<file path="src/rtl/decoder_rr_arbiter_if.sv">
// Request/grant bundle between the requesters and the round-robin arbiter.
// The master modport is the requester side; the slave modport is the arbiter.
interface decoder_rr_arbiter_if #(
  parameter int NREQ = 8,
  parameter int IDXW = 3
);
  logic            en;
  logic [NREQ-1:0] req;
  logic            done;
  logic            gnt_valid;
  logic [IDXW-1:0] gnt_idx;
  logic [NREQ-1:0] gnt_onehot;
  logic            timeout;
  logic            busy;

  modport master (
    output en, req, done,
    input  gnt_valid, gnt_idx, gnt_onehot, timeout, busy
  );

  modport slave (
    input  en, req, done,
    output gnt_valid, gnt_idx, gnt_onehot, timeout, busy
  );
endinterface

</file>
<file path="src/rtl/decoder_rr_arbiter.sv">
// Round-robin arbiter for 8 requesters with registered binary and one-hot grant,
// release/timeout handling and a one-cycle dead gap between owners.
module decoder_rr_arbiter #(
  parameter int NREQ     = 8,
  parameter int IDXW     = 3,
  parameter int MAX_HOLD = 16,
  parameter int CNTW     = 5
) (
  input logic                 clk,
  input logic                 rst_n,
  decoder_rr_arbiter_if.slave bus
);

  typedef enum logic [1:0] {IDLE, GRANT, GAP} state_t;

  state_t          state, state_nx;
  logic [IDXW-1:0] ptr, ptr_nx;
  logic [CNTW-1:0] cnt, cnt_nx;
  logic            valid_q, valid_nx;
  logic [IDXW-1:0] idx_q, idx_nx;
  logic [NREQ-1:0] onehot_q, onehot_nx;
  logic            timeout_q, timeout_nx;

  logic [IDXW-1:0] winner, cand;
  logic            found;
  logic            any_req;
  logic            expire;
  logic            release_other;

  // Scan ptr, ptr+1, ... with natural IDXW-bit wrap; first set request wins.
  always_comb begin
    winner = ptr;
    cand   = ptr;
    found  = 1'b0;
    for (int unsigned i = 0; i < NREQ; i++) begin
      cand = ptr + IDXW'(i);
      if (!found && bus.req[cand]) begin
        winner = cand;
        found  = 1'b1;
      end
    end
  end

  assign any_req       = |bus.req;
  assign expire        = (MAX_HOLD != 0) && (cnt == CNTW'(MAX_HOLD - 1));
  assign release_other = bus.done || !bus.req[idx_q] || !bus.en;

  always_comb begin
    state_nx   = state;
    ptr_nx     = ptr;
    cnt_nx     = cnt;
    valid_nx   = valid_q;
    idx_nx     = idx_q;
    onehot_nx  = onehot_q;
    timeout_nx = 1'b0;
    case (state)
      IDLE, GAP: begin
        if (bus.en && any_req) begin
          state_nx  = GRANT;
          idx_nx    = winner;
          valid_nx  = 1'b1;
          onehot_nx = NREQ'(1) << winner;
          cnt_nx    = '0;
        end else begin
          state_nx  = IDLE;
          valid_nx  = 1'b0;
          onehot_nx = '0;
        end
      end
      GRANT: begin
        cnt_nx = cnt + 1'b1;
        if (release_other || expire) begin
          state_nx   = GAP;
          valid_nx   = 1'b0;
          onehot_nx  = '0;
          ptr_nx     = idx_q + 1'b1;
          timeout_nx = expire && !release_other;
        end
      end
      default: begin
        state_nx  = IDLE;
        valid_nx  = 1'b0;
        onehot_nx = '0;
      end
    endcase
  end

  always_ff @(posedge clk or negedge rst_n) begin
    if (!rst_n) begin
      state     <= IDLE;
      ptr       <= '0;
      cnt       <= '0;
      valid_q   <= 1'b0;
      idx_q     <= '0;
      onehot_q  <= '0;
      timeout_q <= 1'b0;
    end else begin
      state     <= state_nx;
      ptr       <= ptr_nx;
      cnt       <= cnt_nx;
      valid_q   <= valid_nx;
      idx_q     <= idx_nx;
      onehot_q  <= onehot_nx;
      timeout_q <= timeout_nx;
    end
  end

  assign bus.gnt_valid  = valid_q;
  assign bus.gnt_idx    = idx_q;
  assign bus.gnt_onehot = onehot_q;
  assign bus.timeout    = timeout_q;
  assign bus.busy       = (state != IDLE);

endmodule

</file>
<file path="src/flat_wrapper.sv">
// flat-port wrapper written by rule: the top's interface ports become plain ports
module decoder_rr_arbiter_flat 
#(
  parameter int NREQ     = 8,
  parameter int IDXW     = 3,
  parameter int MAX_HOLD = 16,
  parameter int CNTW     = 5
)
  (clk, rst_n, bus_en, bus_req, bus_done, bus_gnt_valid, bus_gnt_idx, bus_gnt_onehot, bus_timeout, bus_busy);
  decoder_rr_arbiter_if #(.NREQ(NREQ), .IDXW(IDXW)) bus_i ();
  input logic clk;
  input logic rst_n;
  input wire logic [$bits(bus_i.en)-1:0] bus_en;
  input wire logic [$bits(bus_i.req)-1:0] bus_req;
  input wire logic [$bits(bus_i.done)-1:0] bus_done;
  output wire logic [$bits(bus_i.gnt_valid)-1:0] bus_gnt_valid;
  output wire logic [$bits(bus_i.gnt_idx)-1:0] bus_gnt_idx;
  output wire logic [$bits(bus_i.gnt_onehot)-1:0] bus_gnt_onehot;
  output wire logic [$bits(bus_i.timeout)-1:0] bus_timeout;
  output wire logic [$bits(bus_i.busy)-1:0] bus_busy;
  assign bus_i.en = bus_en;
  assign bus_i.req = bus_req;
  assign bus_i.done = bus_done;
  assign bus_gnt_valid = bus_i.gnt_valid;
  assign bus_gnt_idx = bus_i.gnt_idx;
  assign bus_gnt_onehot = bus_i.gnt_onehot;
  assign bus_timeout = bus_i.timeout;
  assign bus_busy = bus_i.busy;
  decoder_rr_arbiter #(.NREQ(NREQ), .IDXW(IDXW), .MAX_HOLD(MAX_HOLD), .CNTW(CNTW)) u_core (.clk(clk), .rst_n(rst_n), .bus(bus_i));
endmodule
</file>
<file path="config.mk">
export PLATFORM = asap7
export DESIGN_NAME = decoder_rr_arbiter_flat
export DESIGN_NICKNAME = d
export VERILOG_FILES = /design/src/rtl/decoder_rr_arbiter_if.sv /design/src/rtl/decoder_rr_arbiter.sv /design/src/flat_wrapper.sv
export SDC_FILE = /design/constraint.sdc
export NUM_CORES = 1
export LEC_CHECK = 0
export BUFFER_PORTS_ARGS = -buffer_cell BUFx2_ASAP7_75t_R
export CORE_MARGIN = 1.2
export CORE_UTILIZATION = 35
export CORNER = WC
export CTS_CLUSTER_SIZE = 10
export DETAILED_ROUTE_END_ITERATION = 16
export MAX_ROUTING_LAYER = M5
export PLACE_DENSITY = 0.61
export SLEW_MARGIN = 25
export SYNTH_ARGS = -nofsm -noshare
export SYNTH_HDL_FRONTEND = slang
export SYNTH_SLANG_ARGS = --single-unit
</file>
<file path="constraint.sdc">
# times in ps, capacitances in fF
create_clock -name clk -period 1958 [get_ports clk]
set_input_delay 97.9 -clock clk [delete_from_list [all_inputs] [get_ports clk]]
set_output_delay 97.9 -clock clk [all_outputs]
set_load 0.5 [all_outputs]
</file>
After elaboration in Yosys (flattened, before gate mapping)
Cells that the tools add are included.
{"block": "classes", "add_sub_neg": 9, "n_lt_le_gt_ge": 9, "eq_ne": 5, "shifts": 1, "mux": 45, "n_reduce_logical": 30}
{"op": "$lt A3 B4 Y1 const B", "n": 9}
{"op": "$bmux W1 S3", "n": 9}
{"op": "$mux W1", "n": 21}
{"op": "$mux W3", "n": 7}
{"op": "$mux W8", "n": 2}
{"op": "$pmux W8 S2", "n": 1}
{"op": "$add A3 B3 Y3 const B", "n": 4}
{"op": "$logic_not A1 Y1", "n": 10}
{"op": "$pmux W5 S2", "n": 1}
{"op": "$logic_and A1 B1 Y1", "n": 9}
{"op": "$reduce_or A8 Y1", "n": 1}
{"op": "$shl A1 B3 Y8 const A", "n": 1}
{"op": "$add A3 B1 Y3 const B", "n": 2}
{"op": "$add A3 B2 Y3 const B", "n": 2}
{"op": "$reduce_and A2 Y1", "n": 3}
{"op": "$add A5 B1 Y5 const B", "n": 1}
{"op": "$eq A5 B4 Y1 const B", "n": 1}
{"op": "$mux W5", "n": 1}
{"op": "$ne A2 B1 Y1 const B", "n": 2}
{"op": "$pmux W2 S2", "n": 1}
{"op": "$reduce_bool A2 Y1", "n": 2}
{"op": "$logic_or A1 B1 Y1", "n": 3}
{"op": "$eq A2 B1 Y1 const B", "n": 1}
{"op": "$eq A2 B2 Y1 const B", "n": 1}
{"op": "other kinds (4)", "n": 4}
{"block": "totals", "reg_bits": 23, "out_inout_bits": 14, "elab_cells": 106}

Longest topological paths before layout
Gate-level depths: netlist (run 1).
{"block": "depth", "depth_word": 27, "mapped_depth": 13}

Least setup slack after synthesis (run 1)
Ideal clock, no wire load.
{"block": "synth_path", "kind": "reg2reg", "start": "register u_core.ptr[0]", "end": "register u_core.onehot_q[4], in the netlist u_core.bus.gnt_onehot[4]", "setup_time_ps": 40.8, "arrival_time_ps": 602.3, "required_time_ps": 1917.2, "setup_slack_ps": 1314.9, "stages_incl_launch_ff": 11, "n_path_buf": 1, "path_cell_list": "DFFASRHQNx1 INVx1 BUFx2 OA211x2 OR3x1 AND4x1 AND3x1 AO21x1 XNOR2x2 OR3x1 OAI22x1"}
{"block": "synth_between", "elab_chain_cells": 27, "word_cells_on_any_way": 54}
{"element": "start: declaration", "line": "decoder_rr_arbiter.sv:17", "text": "logic [IDXW-1:0] ptr, ptr_nx;"}
{"element": "start signal: assignment", "line": "decoder_rr_arbiter.sv:99", "text": "ptr <= ptr_nx;"}
{"element": "branches (longest 23 deep; another with $add A3 B1 Y3)"}
{"element": "$mux W3 (*)", "line": "decoder_rr_arbiter.sv:37", "text": "if (!found && bus.req[cand]) begin"}
{"element": "$shl A1 B3 Y8 (*)", "line": "decoder_rr_arbiter.sv:62", "text": "onehot_nx = NREQ'(1) << winner;"}
{"element": "$mux W8 (*)", "line": "decoder_rr_arbiter.sv:58", "text": "if (bus.en && any_req) begin"}
{"element": "$pmux W8 S2 (*)", "line": "decoder_rr_arbiter.sv:56", "text": "case (state)"}
{"element": "end signal: assignment", "line": "decoder_rr_arbiter.sv:103", "text": "onehot_q <= onehot_nx;"}
{"element": "end: declaration", "line": "decoder_rr_arbiter.sv:21", "text": "logic [NREQ-1:0] onehot_q, onehot_nx;"}
Mark *: on every way between the ends. The select of a mux whose other input is x is not followed.
A chain may end at the register's enable or synchronous reset.

Worst setup path after layout (run 1)
{"block": "layout_path", "start": "register u_core.ptr[0]", "end": "register u_core.onehot_q[5], in the netlist u_core.bus.gnt_onehot[5]"}
Same word-level chain as after synthesis.

==> flow_summary.ini, run 1 <==
[placed_design]
place_congestion = 0.608
dp_hpwl_um = 515
io_buffers = 25

[die]
die_x_um = 11.8
core_area_um2 = 85.8
design.die.area_um2 = 140
die_h_um = 11.8
initial_core_util_pct = 36.2
ios = 26
placementRows = 34

[detailed_routing]
avgRoutedWirePerCell_um = 1.79
drt-total-wl_um = 633
dr.first_iter.drc_count = 50
vias = 2421
drc_errors = 0
firstDrtPassIters = 3
antenna_left = 0
viasPerCell = 6.86

[timing]
rsz0062_at_grt = false
whs_ps = 35.6
fin_setup_tns_ps = 0
skew_ps = 6.36
worst_slew_pin_slew_ps = 203
timing.fmax_ghz = 1.25
slew_violations = 0
fin_crit_ps = 799
final_hold_viol_count = 0
setup_viol = 0
maxSlewHeadroom_pct = 36.5
timing.final.crit_share_pct = 40.8

[grt]
track_usage_pct = 7.33
gr-total-overflow = 0
grt_pass1_wl_um = 1030
grt_max_degree = 36
grt_pass1_vias = 2188

[synth]
syn_inst = 245
synth_ff_type = DFFASRHQNx1
avgSynthCellArea_um2 = 0.127
synthArstFlopShare_pct = 100
ys_seq_elements = 22
yosys_warnings = 1
synth_cell_type_count = 38
syn_area_um2 = 31.1
seq_area_frac_synth_pct = 26.9

[cells_and_area]
final_nets = 298
drive_gt1_share_pct = 33.7
area.growth.synth_to_final_pct = 13.1
final_core_util_pct = 41.0
antenna_cells = 0

[clock_tree]
cts_tree = built
cts.sinks = 22
h-tree-depth = 1
clk_pin_slew_worst_paths_ps = 58
post_cts_resized = 0
clock_tree.root_cell = BUFx2
cts_hold_buf = 0
cts_buffer_depth = 2
post-cts-setup-buffers = 0
clk_latency_ps = 72
cts_made_buffers = 3

[setup_path]
critPathArrivalTime_ps = 838
cp-end-kind = register
critPathLaunchType = register
r2r-start = u_core.ptr[0]
crit_start = u_core.ptr[0]
critical_path_required_ps = 1997
crit_type = reg -> reg
cp_max_fo = 16

[power]
pwr-share-seq_pct = 17.3
power_density_nw_per_um2 = 3300
comb_power_share_pct = 77.7
p_leak_uw = 0.322
p_clk_share_pct = 5.0
internal_power_uw = 59.5
total_power_uw = 116
switching_share_pct = 48.4
net-switching-power_uw = 56.2
peakVddDrop_mv = 0.828

[job]
max_cap_violations = 0

[hold_path]
hold_path.class = in -> async

[status]
status = finished clean
-- cell type report --
type | instances | area [µm²]
clock buffer | 4 | 0.394
timing repair buffer | 26 | 1.90
sequential | 22 | 8.34
inverter | 32 | 1.40
tap | 68 | 1.98
fill | 476 | 50.6
multi-input combinational | 179 | 20.1
tie | 22 | 0.962
-- per-layer routing --
layer / wire length (µm) / global-route usage [%] / share of wire, %
M7: 0 / - / 0
M6: 0 / - / 0
M5: 17 / 1.34 / 2.7
M4: 44 / 1.24 / 7.0
M3: 296 / 10.7 / 47
M2: 275 / 14.1 / 43
-- power by group through the flow --
| stage | Clock [µW] | Sequential [µW] | Combinational, µW |
|---|---|---|---|
| floorplan | 0 | 17.8 | 86.5 |
| global placement | 0 | 20.3 | 90.0 |
| detailed placement | 0 | 20.3 | 90.2 |
| CTS | 5.85 | 20.1 | 90.4 |
| global route | 6.13 | 20.5 | 95.0 |
| finish | 5.76 | 20.0 | 90.1 |
-- synth_stat cells (2+ instances only) --
master,number,share of area [%]
AND3x1,5,1.4
BUFx2,5,1.2
OA21x2,15,4.9
OR4x1,3,0.99
AOI21x1,5,1.9
AND2x2,11,3.1
OA211x2,21,7.9
AND5x1,3,1.1
OR2x2,4,1.1
XOR2x2,2,1.0
NOR2x1,5,1.4
OR3x1,17,4.8
NOR3x1,6,3.1
XNOR2x2,5,2.6
OAI22x1,8,3.8
AO21x1,12,3.4
NAND3x1,2,1.0
DFFASRHQNx1,22,27
XNOR2x1,2,1.1
INVx1,32,4.5
BUFx6f,4,1.9
OAI21x1,9,3.4
AND4x1,2,0.66
AO22x1,5,2.1
AOI211x1,4,2.3
NAND2x1,23,6.5
BUFx3,2,0.56
-- worst paths after layout --
check                      slack [ps]                        to  cells after the start
min                                36             u_core.cnt[3]                      1
min reg2reg                        82  u_core.bus.gnt_onehot[3]                      1
max reg2reg                      1159  u_core.bus.gnt_onehot[5]                      9
max                              1159  u_core.bus.gnt_onehot[5]                      9
max in group asynchronous        1880  u_core.bus.gnt_onehot[5]                      1
min in group clk                   82  u_core.bus.gnt_onehot[3]                      1
-- kinds of logic (layout without fill, tap and decap cells) --
family / count (synthesis) / in the layout / synth area share, %
AO/OA/AOI/OAI: 86 / 86 / 33.5
XOR/XNOR: 9 / 9 / 4.74
flip-flops: 22 / 22 / 26.9
AND/OR/NAND/NOR: 84 / 84 / 26.6
other: 1 / 22 / 0.141
buffers and inverters: 43 / 62 / 8.12
-- registers in the layout, indices dropped and copies added (netlist names) --
register               flops
u_core.bus.gnt_onehot      8
u_core.cnt                 5
u_core.bus.timeout         1
u_core.ptr                 3
u_core.state               2
u_core.bus.gnt_idx         3
-- cell usage in the layout (no fill, tap or decap), types with 6 or more instances in the layout --
cell type / instances
OR3x1: 17
OAI21x1: 9
NOR3x1: 6
BUFx2: 29
OAI22x1: 8
AND2x2: 11
OA211x2: 21
INVx1: 32
TIEHIx1: 22
DFFASRHQNx1: 22
NAND2x1: 23
OA21x2: 15
AO21x1: 12
-- worst max-delay path, stage by stage, from the launching register on --
cell	delay, ps
DFFASRHQNx1	170
INVx1	114
OA211x2	105
OR3x1	64
OA211x2	83
AND5x1	56
AO22x1	48
AO31x2	44
OR3x1	56
OAI22x1	24
-- through the flow --
step           cell area [µm²]  std cells  setup slack, ps
2_1_floorplan             32.0        266             1315
3_3_place_gp              34.7        349             1184
3_5_place_dp              34.7        349             1171
4_1_cts                   35.1        353             1163
5_1_grt                   35.1        353             1129
6_report                  35.1        353             1159
Power figures use the tool's default switching activity.
==> run 2: changes to the inputs <==
- PLACE_DENSITY: 0.61 -> 0.63
- clock period: 1958 -> 705 ps (I/O delays scaled with it)
==> run 2 against run 1 <==
  * Hold slack got worse by 22 ps
  * Routed wire length decreased by 1.1%
  * Non-clock buffer count increased by 8
  * Critical endpoint is now u_core.bus.gnt_onehot[0]
  * Sequential share of layout area decreased by 0.44 points
  * First-iteration DRC count rose by 16%
  * Global-route usage shrank 0.27 points
  * Die area is the same
==> flow_summary.ini, run 2 (synthesis gave the netlist of run 1 again) <==
[status]
status = finished clean

[die]
die_h_um = 11.8
die_x_um = 11.8
ios = 26
initial_core_util_pct = 36.2
core_area_um2 = 85.8
design.die.area_um2 = 140
placementRows = 34

[grt]
grt_pass1_wl_um = 983
grt_max_degree = 36
grt_pass1_vias = 2022
gr-total-overflow = 0
track_usage_pct = 7.06

[setup_path]
critical_path_required_ps = 743
cp_max_fo = 35
cp-end-kind = register
crit_type = reg -> reg
cp_cell_sequence = BUFx6f, NAND2x1, XNOR2x2, OR3x1, AND4x1, AND3x1, AO21x1, XNOR2x2, OR3x1, OAI22x1
worst-r2r-setup-slack_ps = 31
r2r-end = u_core.bus.gnt_onehot[0]
r2r-start = u_core.ptr[1]
cp_num_buf_inv = 1
slowest_delay_ps = 104
reg2reg_depth = 10
critPathArrivalTime_ps = 712
cp_slowest_cell = DFFASRHQNx1
critPathTopFamily = simple AND/OR/NAND/NOR gates
critPathLaunchType = register

[detailed_routing]
avgRoutedWirePerCell_um = 1.73
antenna_left = 0
viasPerCell = 6.69
firstDrtPassIters = 3
vias = 2416
wl_m3_um = 289
drc_errors = 0
wl_m4_um = 38
routedLengthm2_um = 288
dr.first_iter.drc_count = 58
drt-total-wl_um = 626

[clock_tree]
cts_made_buffers = 3
h-tree-depth = 1
clock_tree.root_cell = BUFx2
cts.sinks = 22
clk_latency_ps = 71
cts_tree = built
clk_pin_slew_worst_paths_ps = 59
cts_buffer_depth = 2

[power]
switching_share_pct = 48.3
net-switching-power_uw = 158
internal_power_uw = 169
p_leak_uw = 0.332
p_clk_share_pct = 4.9
total_power_uw = 327
power_density_nw_per_um2 = 9130
comb_power_share_pct = 79.2
peakVddDrop_mv = 2.02
pwr-share-seq_pct = 15.9

[timing]
slew_violations = 0
maxSlewHeadroom_pct = 43.6
whs_ps = 13.4
setup_viol = 0
timing.fmax_ghz = 1.48
worst_slew_pin_slew_ps = 181
fin_setup_tns_ps = 0
fin_crit_ps = 674
timing.final.crit_share_pct = 95.5
skew_ps = 6.72
final_hold_viol_count = 0
rsz0062_at_grt = false

[placed_design]
place_congestion = 0.623
dp_hpwl_um = 505
io_buffers = 25

[hold_path]
hold_path.class = in -> async

[cells_and_area]
drive_gt1_share_pct = 35.5
antenna_cells = 0
largest_register_ff_count = 8
area.growth.synth_to_final_pct = 15.2
final_nets = 306
most-common-layout-cells = BUFx2, INVx1, NAND2x1, DFFASRHQNx1, TIEHIx1
mostFrequentLayoutCell = BUFx2

[job]
max_cap_violations = 0
[run 2: per-stage QoR]
step | std cells | cell area, µm² | worst slack, ps | util (%)
detailed placement | 354 | 35.2 | 43.4 | 41.0
CTS | 361 | 35.8 | 35.5 | 41.7
global placement | 354 | 35.2 | 51.0 | 41.0
floorplan | 266 | 32.0 | 61.9 | -
global route | 361 | 35.8 | 10.7 | 41.7
finish | 361 | 35.8 | 31.5 | 41.7
[run 2: how the worst max path moves through the flow]
stage                        startpoint                       end  slack, ps  cells after the start
after global routing      u_core.ptr[1]  u_core.bus.gnt_onehot[0]         11                     10
final                     u_core.ptr[1]  u_core.bus.gnt_onehot[0]         31                     10
after CTS                 u_core.ptr[1]  u_core.bus.gnt_onehot[0]         36                     10
after floorplan           u_core.ptr[0]  u_core.bus.gnt_onehot[4]         62                     10
after detailed placement  u_core.ptr[1]  u_core.bus.gnt_onehot[0]         43                     10
after global placement    u_core.ptr[0]  u_core.bus.gnt_onehot[4]         51                      9
[run 2: final cells by class]
class | count | area (µm²)
well taps | 68 | 1.98
clock buffers | 4 | 0.394
multi-input cells | 179 | 20.1
flip-flops and latches | 22 | 8.34
inverters | 32 | 1.40
repair buffers | 34 | 2.55
fillers | 445 | 50.0
tie cells | 22 | 0.962
[run 2: timing repair]
item                                   4_1_cts  5_1_grt
gates resized for setup                      0        0
hold buffers                                 3        0
endpoints found under the hold margin       22        0
setup buffers                                0        0
[run 2: tightest hold or removal path: stages]
cell and delay, ps:
BUFx2 19, BUFx2 23, BUFx2 63
[run 2: routing by layer]
layer,vias up,global-route usage (%),share of wire [%]
M1,948,-,-
M2,1347,14.3,46
M3,113,9.94,46
M4,8,1.19,6.1
M5,0,1.02,1.6
M6,0,-,0
M7,-,-,0
[run 2: power groups by stage]
stage / sequential [µW] / combinational, µW / clock (µW)
6_report: 52.1 / 259 / 15.9
5_1_grt: 53.3 / 271 / 17.1
4_1_cts: 52.2 / 258 / 16.3
3_5_place_dp: 53.0 / 257 / 0
3_3_place_gp: 53.0 / 257 / 0
2_1_floorplan: 49.3 / 240 / 0
==> run 3: changes to the inputs <==
- CORE_UTILIZATION: 35 -> 54
- PLACE_DENSITY: 0.63 -> 0.86
==> run 3 against run 2 <==
  * Count of clock-buffer cells in the layout is 1 lower
  * First-iteration DRC count is 29% lower
  * Clock power is 19% lower
  * Register-to-register slack worse by 7 ps
  * Design area is 1.6% lower
  * Critical endpoint is now u_core.bus.gnt_onehot[4]
  * Fmax is 1.1% lower
  * Routed wire length is 7.5% lower
  * Global-route usage is 2.5 points higher
  * Cell count is 4.2% lower
  * Combinational power hardly changed
==> flow_summary.ini, run 3 (synthesis gave the netlist of run 1 again) <==
[die]
initial_core_util_pct = 56.8
die_x_um = 9.98
placementRows = 27
die_h_um = 9.98
core_area_um2 = 54.7
design.die.area_um2 = 99.7
ios = 26

[setup_path]
worst-r2r-setup-slack_ps = 24
critPathArrivalTime_ps = 722
critPathLaunchType = register
critical_path_required_ps = 746
crit_type = reg -> reg
path_common_cell = OR3x1
cp_cell_sequence = BUFx6f, NAND2x1, OA211x2, OR3x1, AND4x1, AND3x1, AO21x1, XNOR2x2, OR3x1, OAI22x1
r2r-end = u_core.bus.gnt_onehot[4]
reg2reg_depth = 10
cp_slowest_cell = DFFASRHQNx1
cp-end-kind = register
slowest_delay_ps = 124
r2r-start = u_core.ptr[1]
cp_max_fo = 33

[detailed_routing]
avgRoutedWirePerCell_um = 1.67
drc_errors = 0
drt-total-wl_um = 579
dr.first_iter.drc_count = 41
vias = 2400
antenna_left = 0
viasPerCell = 6.94
firstDrtPassIters = 4

[power]
p_leak_uw = 0.330
peakVddDrop_mv = 2.29
power_density_nw_per_um2 = 9150

[cells_and_area]
final_nets = 305
multi_input_area_um2 = 20.1
antenna_cells = 0
seqCellArea_um2 = 8.34
num-fill-cells = 303
most-common-layout-cells = BUFx2, INVx1, NAND2x1, DFFASRHQNx1, TIEHIx1
largest_register_ff_count = 8
drive_gt1_share_pct = 35.3
mostFrequentLayoutCell = BUFx2
fin_cells = 346
area.growth.synth_to_final_pct = 13.4

[timing]
rsz0062_at_grt = false
fin_crit_ps = 681
maxSlewHeadroom_pct = 46.4
skew_ps = 9.67
timing.fmax_ghz = 1.47
slew_violations = 0
worst_slew_pin_slew_ps = 171
timing.final.crit_share_pct = 96.6
whs_ps = 16.3
setup_viol = 0
final_hold_viol_count = 0
fin_setup_tns_ps = 0

[grt]
track_usage_pct = 9.56
grt_pass1_wl_um = 984
gr-total-overflow = 0
grt_max_degree = 34
grt_pass1_vias = 2186

[clock_tree]
cts.sinks = 22
post_cts_resized = 0
cts_made_buffers = 3
clock_tree.root_cell = BUFx2
clk_latency_ps = 74
clk_pin_slew_worst_paths_ps = 63
cts_buffer_depth = 2
h-tree-depth = 1
cts_tree = built

[status]
status = finished clean

[placed_design]
dp_hpwl_um = 479
place_congestion = 0.573
io_buffers = 25
place_inst = 340

[hold_path]
hold_path.class = in -> async

[job]
max_cap_violations = 0
==> run 3: cell types whose count changed in the layout (fill, tap and decap cells not counted) <==
cell	change
BUFx2	-2
INVx3	+1
BUFx8	-1
BUFx3	+1
==> run 3: routing by layer <==
metal / GRT usage [%] / routed length, µm / vias up
M7: - / 0 / -
M6: - / 0 / 0
M5: 1.02 / 10 / 0
M4: 1.39 / 49 / 11
M3: 14.5 / 288 / 137
M2: 18.6 / 230 / 1307
M1: - / - / 945
==> run 3: stage by stage <==
stage	setup slack [ps]	cell area [µm²]	power [µW]	util [%]
global route	3.98	35.2	337	64.3
floorplan	61.9	32.0	289	-
detailed placement	36.5	34.8	309	63.5
CTS	28.1	35.2	322	64.3
finish	24.3	35.2	322	64.3
global placement	45.5	34.8	306	63.5
==> run 3: area by class of cell <==
| cell class | instances | share of cell area, % |
|---|---|---|
| clock buffers | 3 | 0.621 |
| clock inverters | 1 | 0.207 |
| inverters | 32 | 3.98 |
| multi-input cells | 179 | 57.2 |
| flip-flops and latches | 22 | 23.7 |
| well taps | 54 | 4.47 |
| tie cells | 22 | 2.73 |
| repair buffers | 33 | 7.08 |
==> run 3: power by group <==
part           internal (µW)  total, µW  switching [µW]
clock                   3.95       12.9            8.98
sequential              39.2       52.0            12.8
combinational            122        257             135
==> run 3: repair_timing <==
action / in CTS / in global routing
hold buffers: 2 / 0
setup buffers: 0 / 0
endpoints found under the hold margin: 22 / 0
==> run 3: worst max-delay path by stage <==
stage / slack (ps) / cells past startpoint / from / endpoint
5_1_grt: 4 / 10 / u_core.ptr[1] / u_core.bus.gnt_onehot[0]
3_3_place_gp: 45 / 10 / u_core.ptr[0] / u_core.bus.gnt_onehot[0]
3_5_place_dp: 36 / 10 / u_core.ptr[0] / u_core.bus.gnt_onehot[4]
2_1_floorplan: 62 / 10 / u_core.ptr[0] / u_core.bus.gnt_onehot[4]
6_report: 24 / 10 / u_core.ptr[1] / u_core.bus.gnt_onehot[4]
4_1_cts: 28 / 10 / u_core.ptr[0] / u_core.bus.gnt_onehot[4]
==> run 3: critical path: cells and delay by family, from the launching register on <==
family / cells / cell delay, ps
AND/OR/NAND/NOR: 5 / 272
AO/OA/AOI/OAI: 3 / 125
flip-flops: 1 / 124
XOR/XNOR: 1 / 65
buffers and inverters: 1 / 59
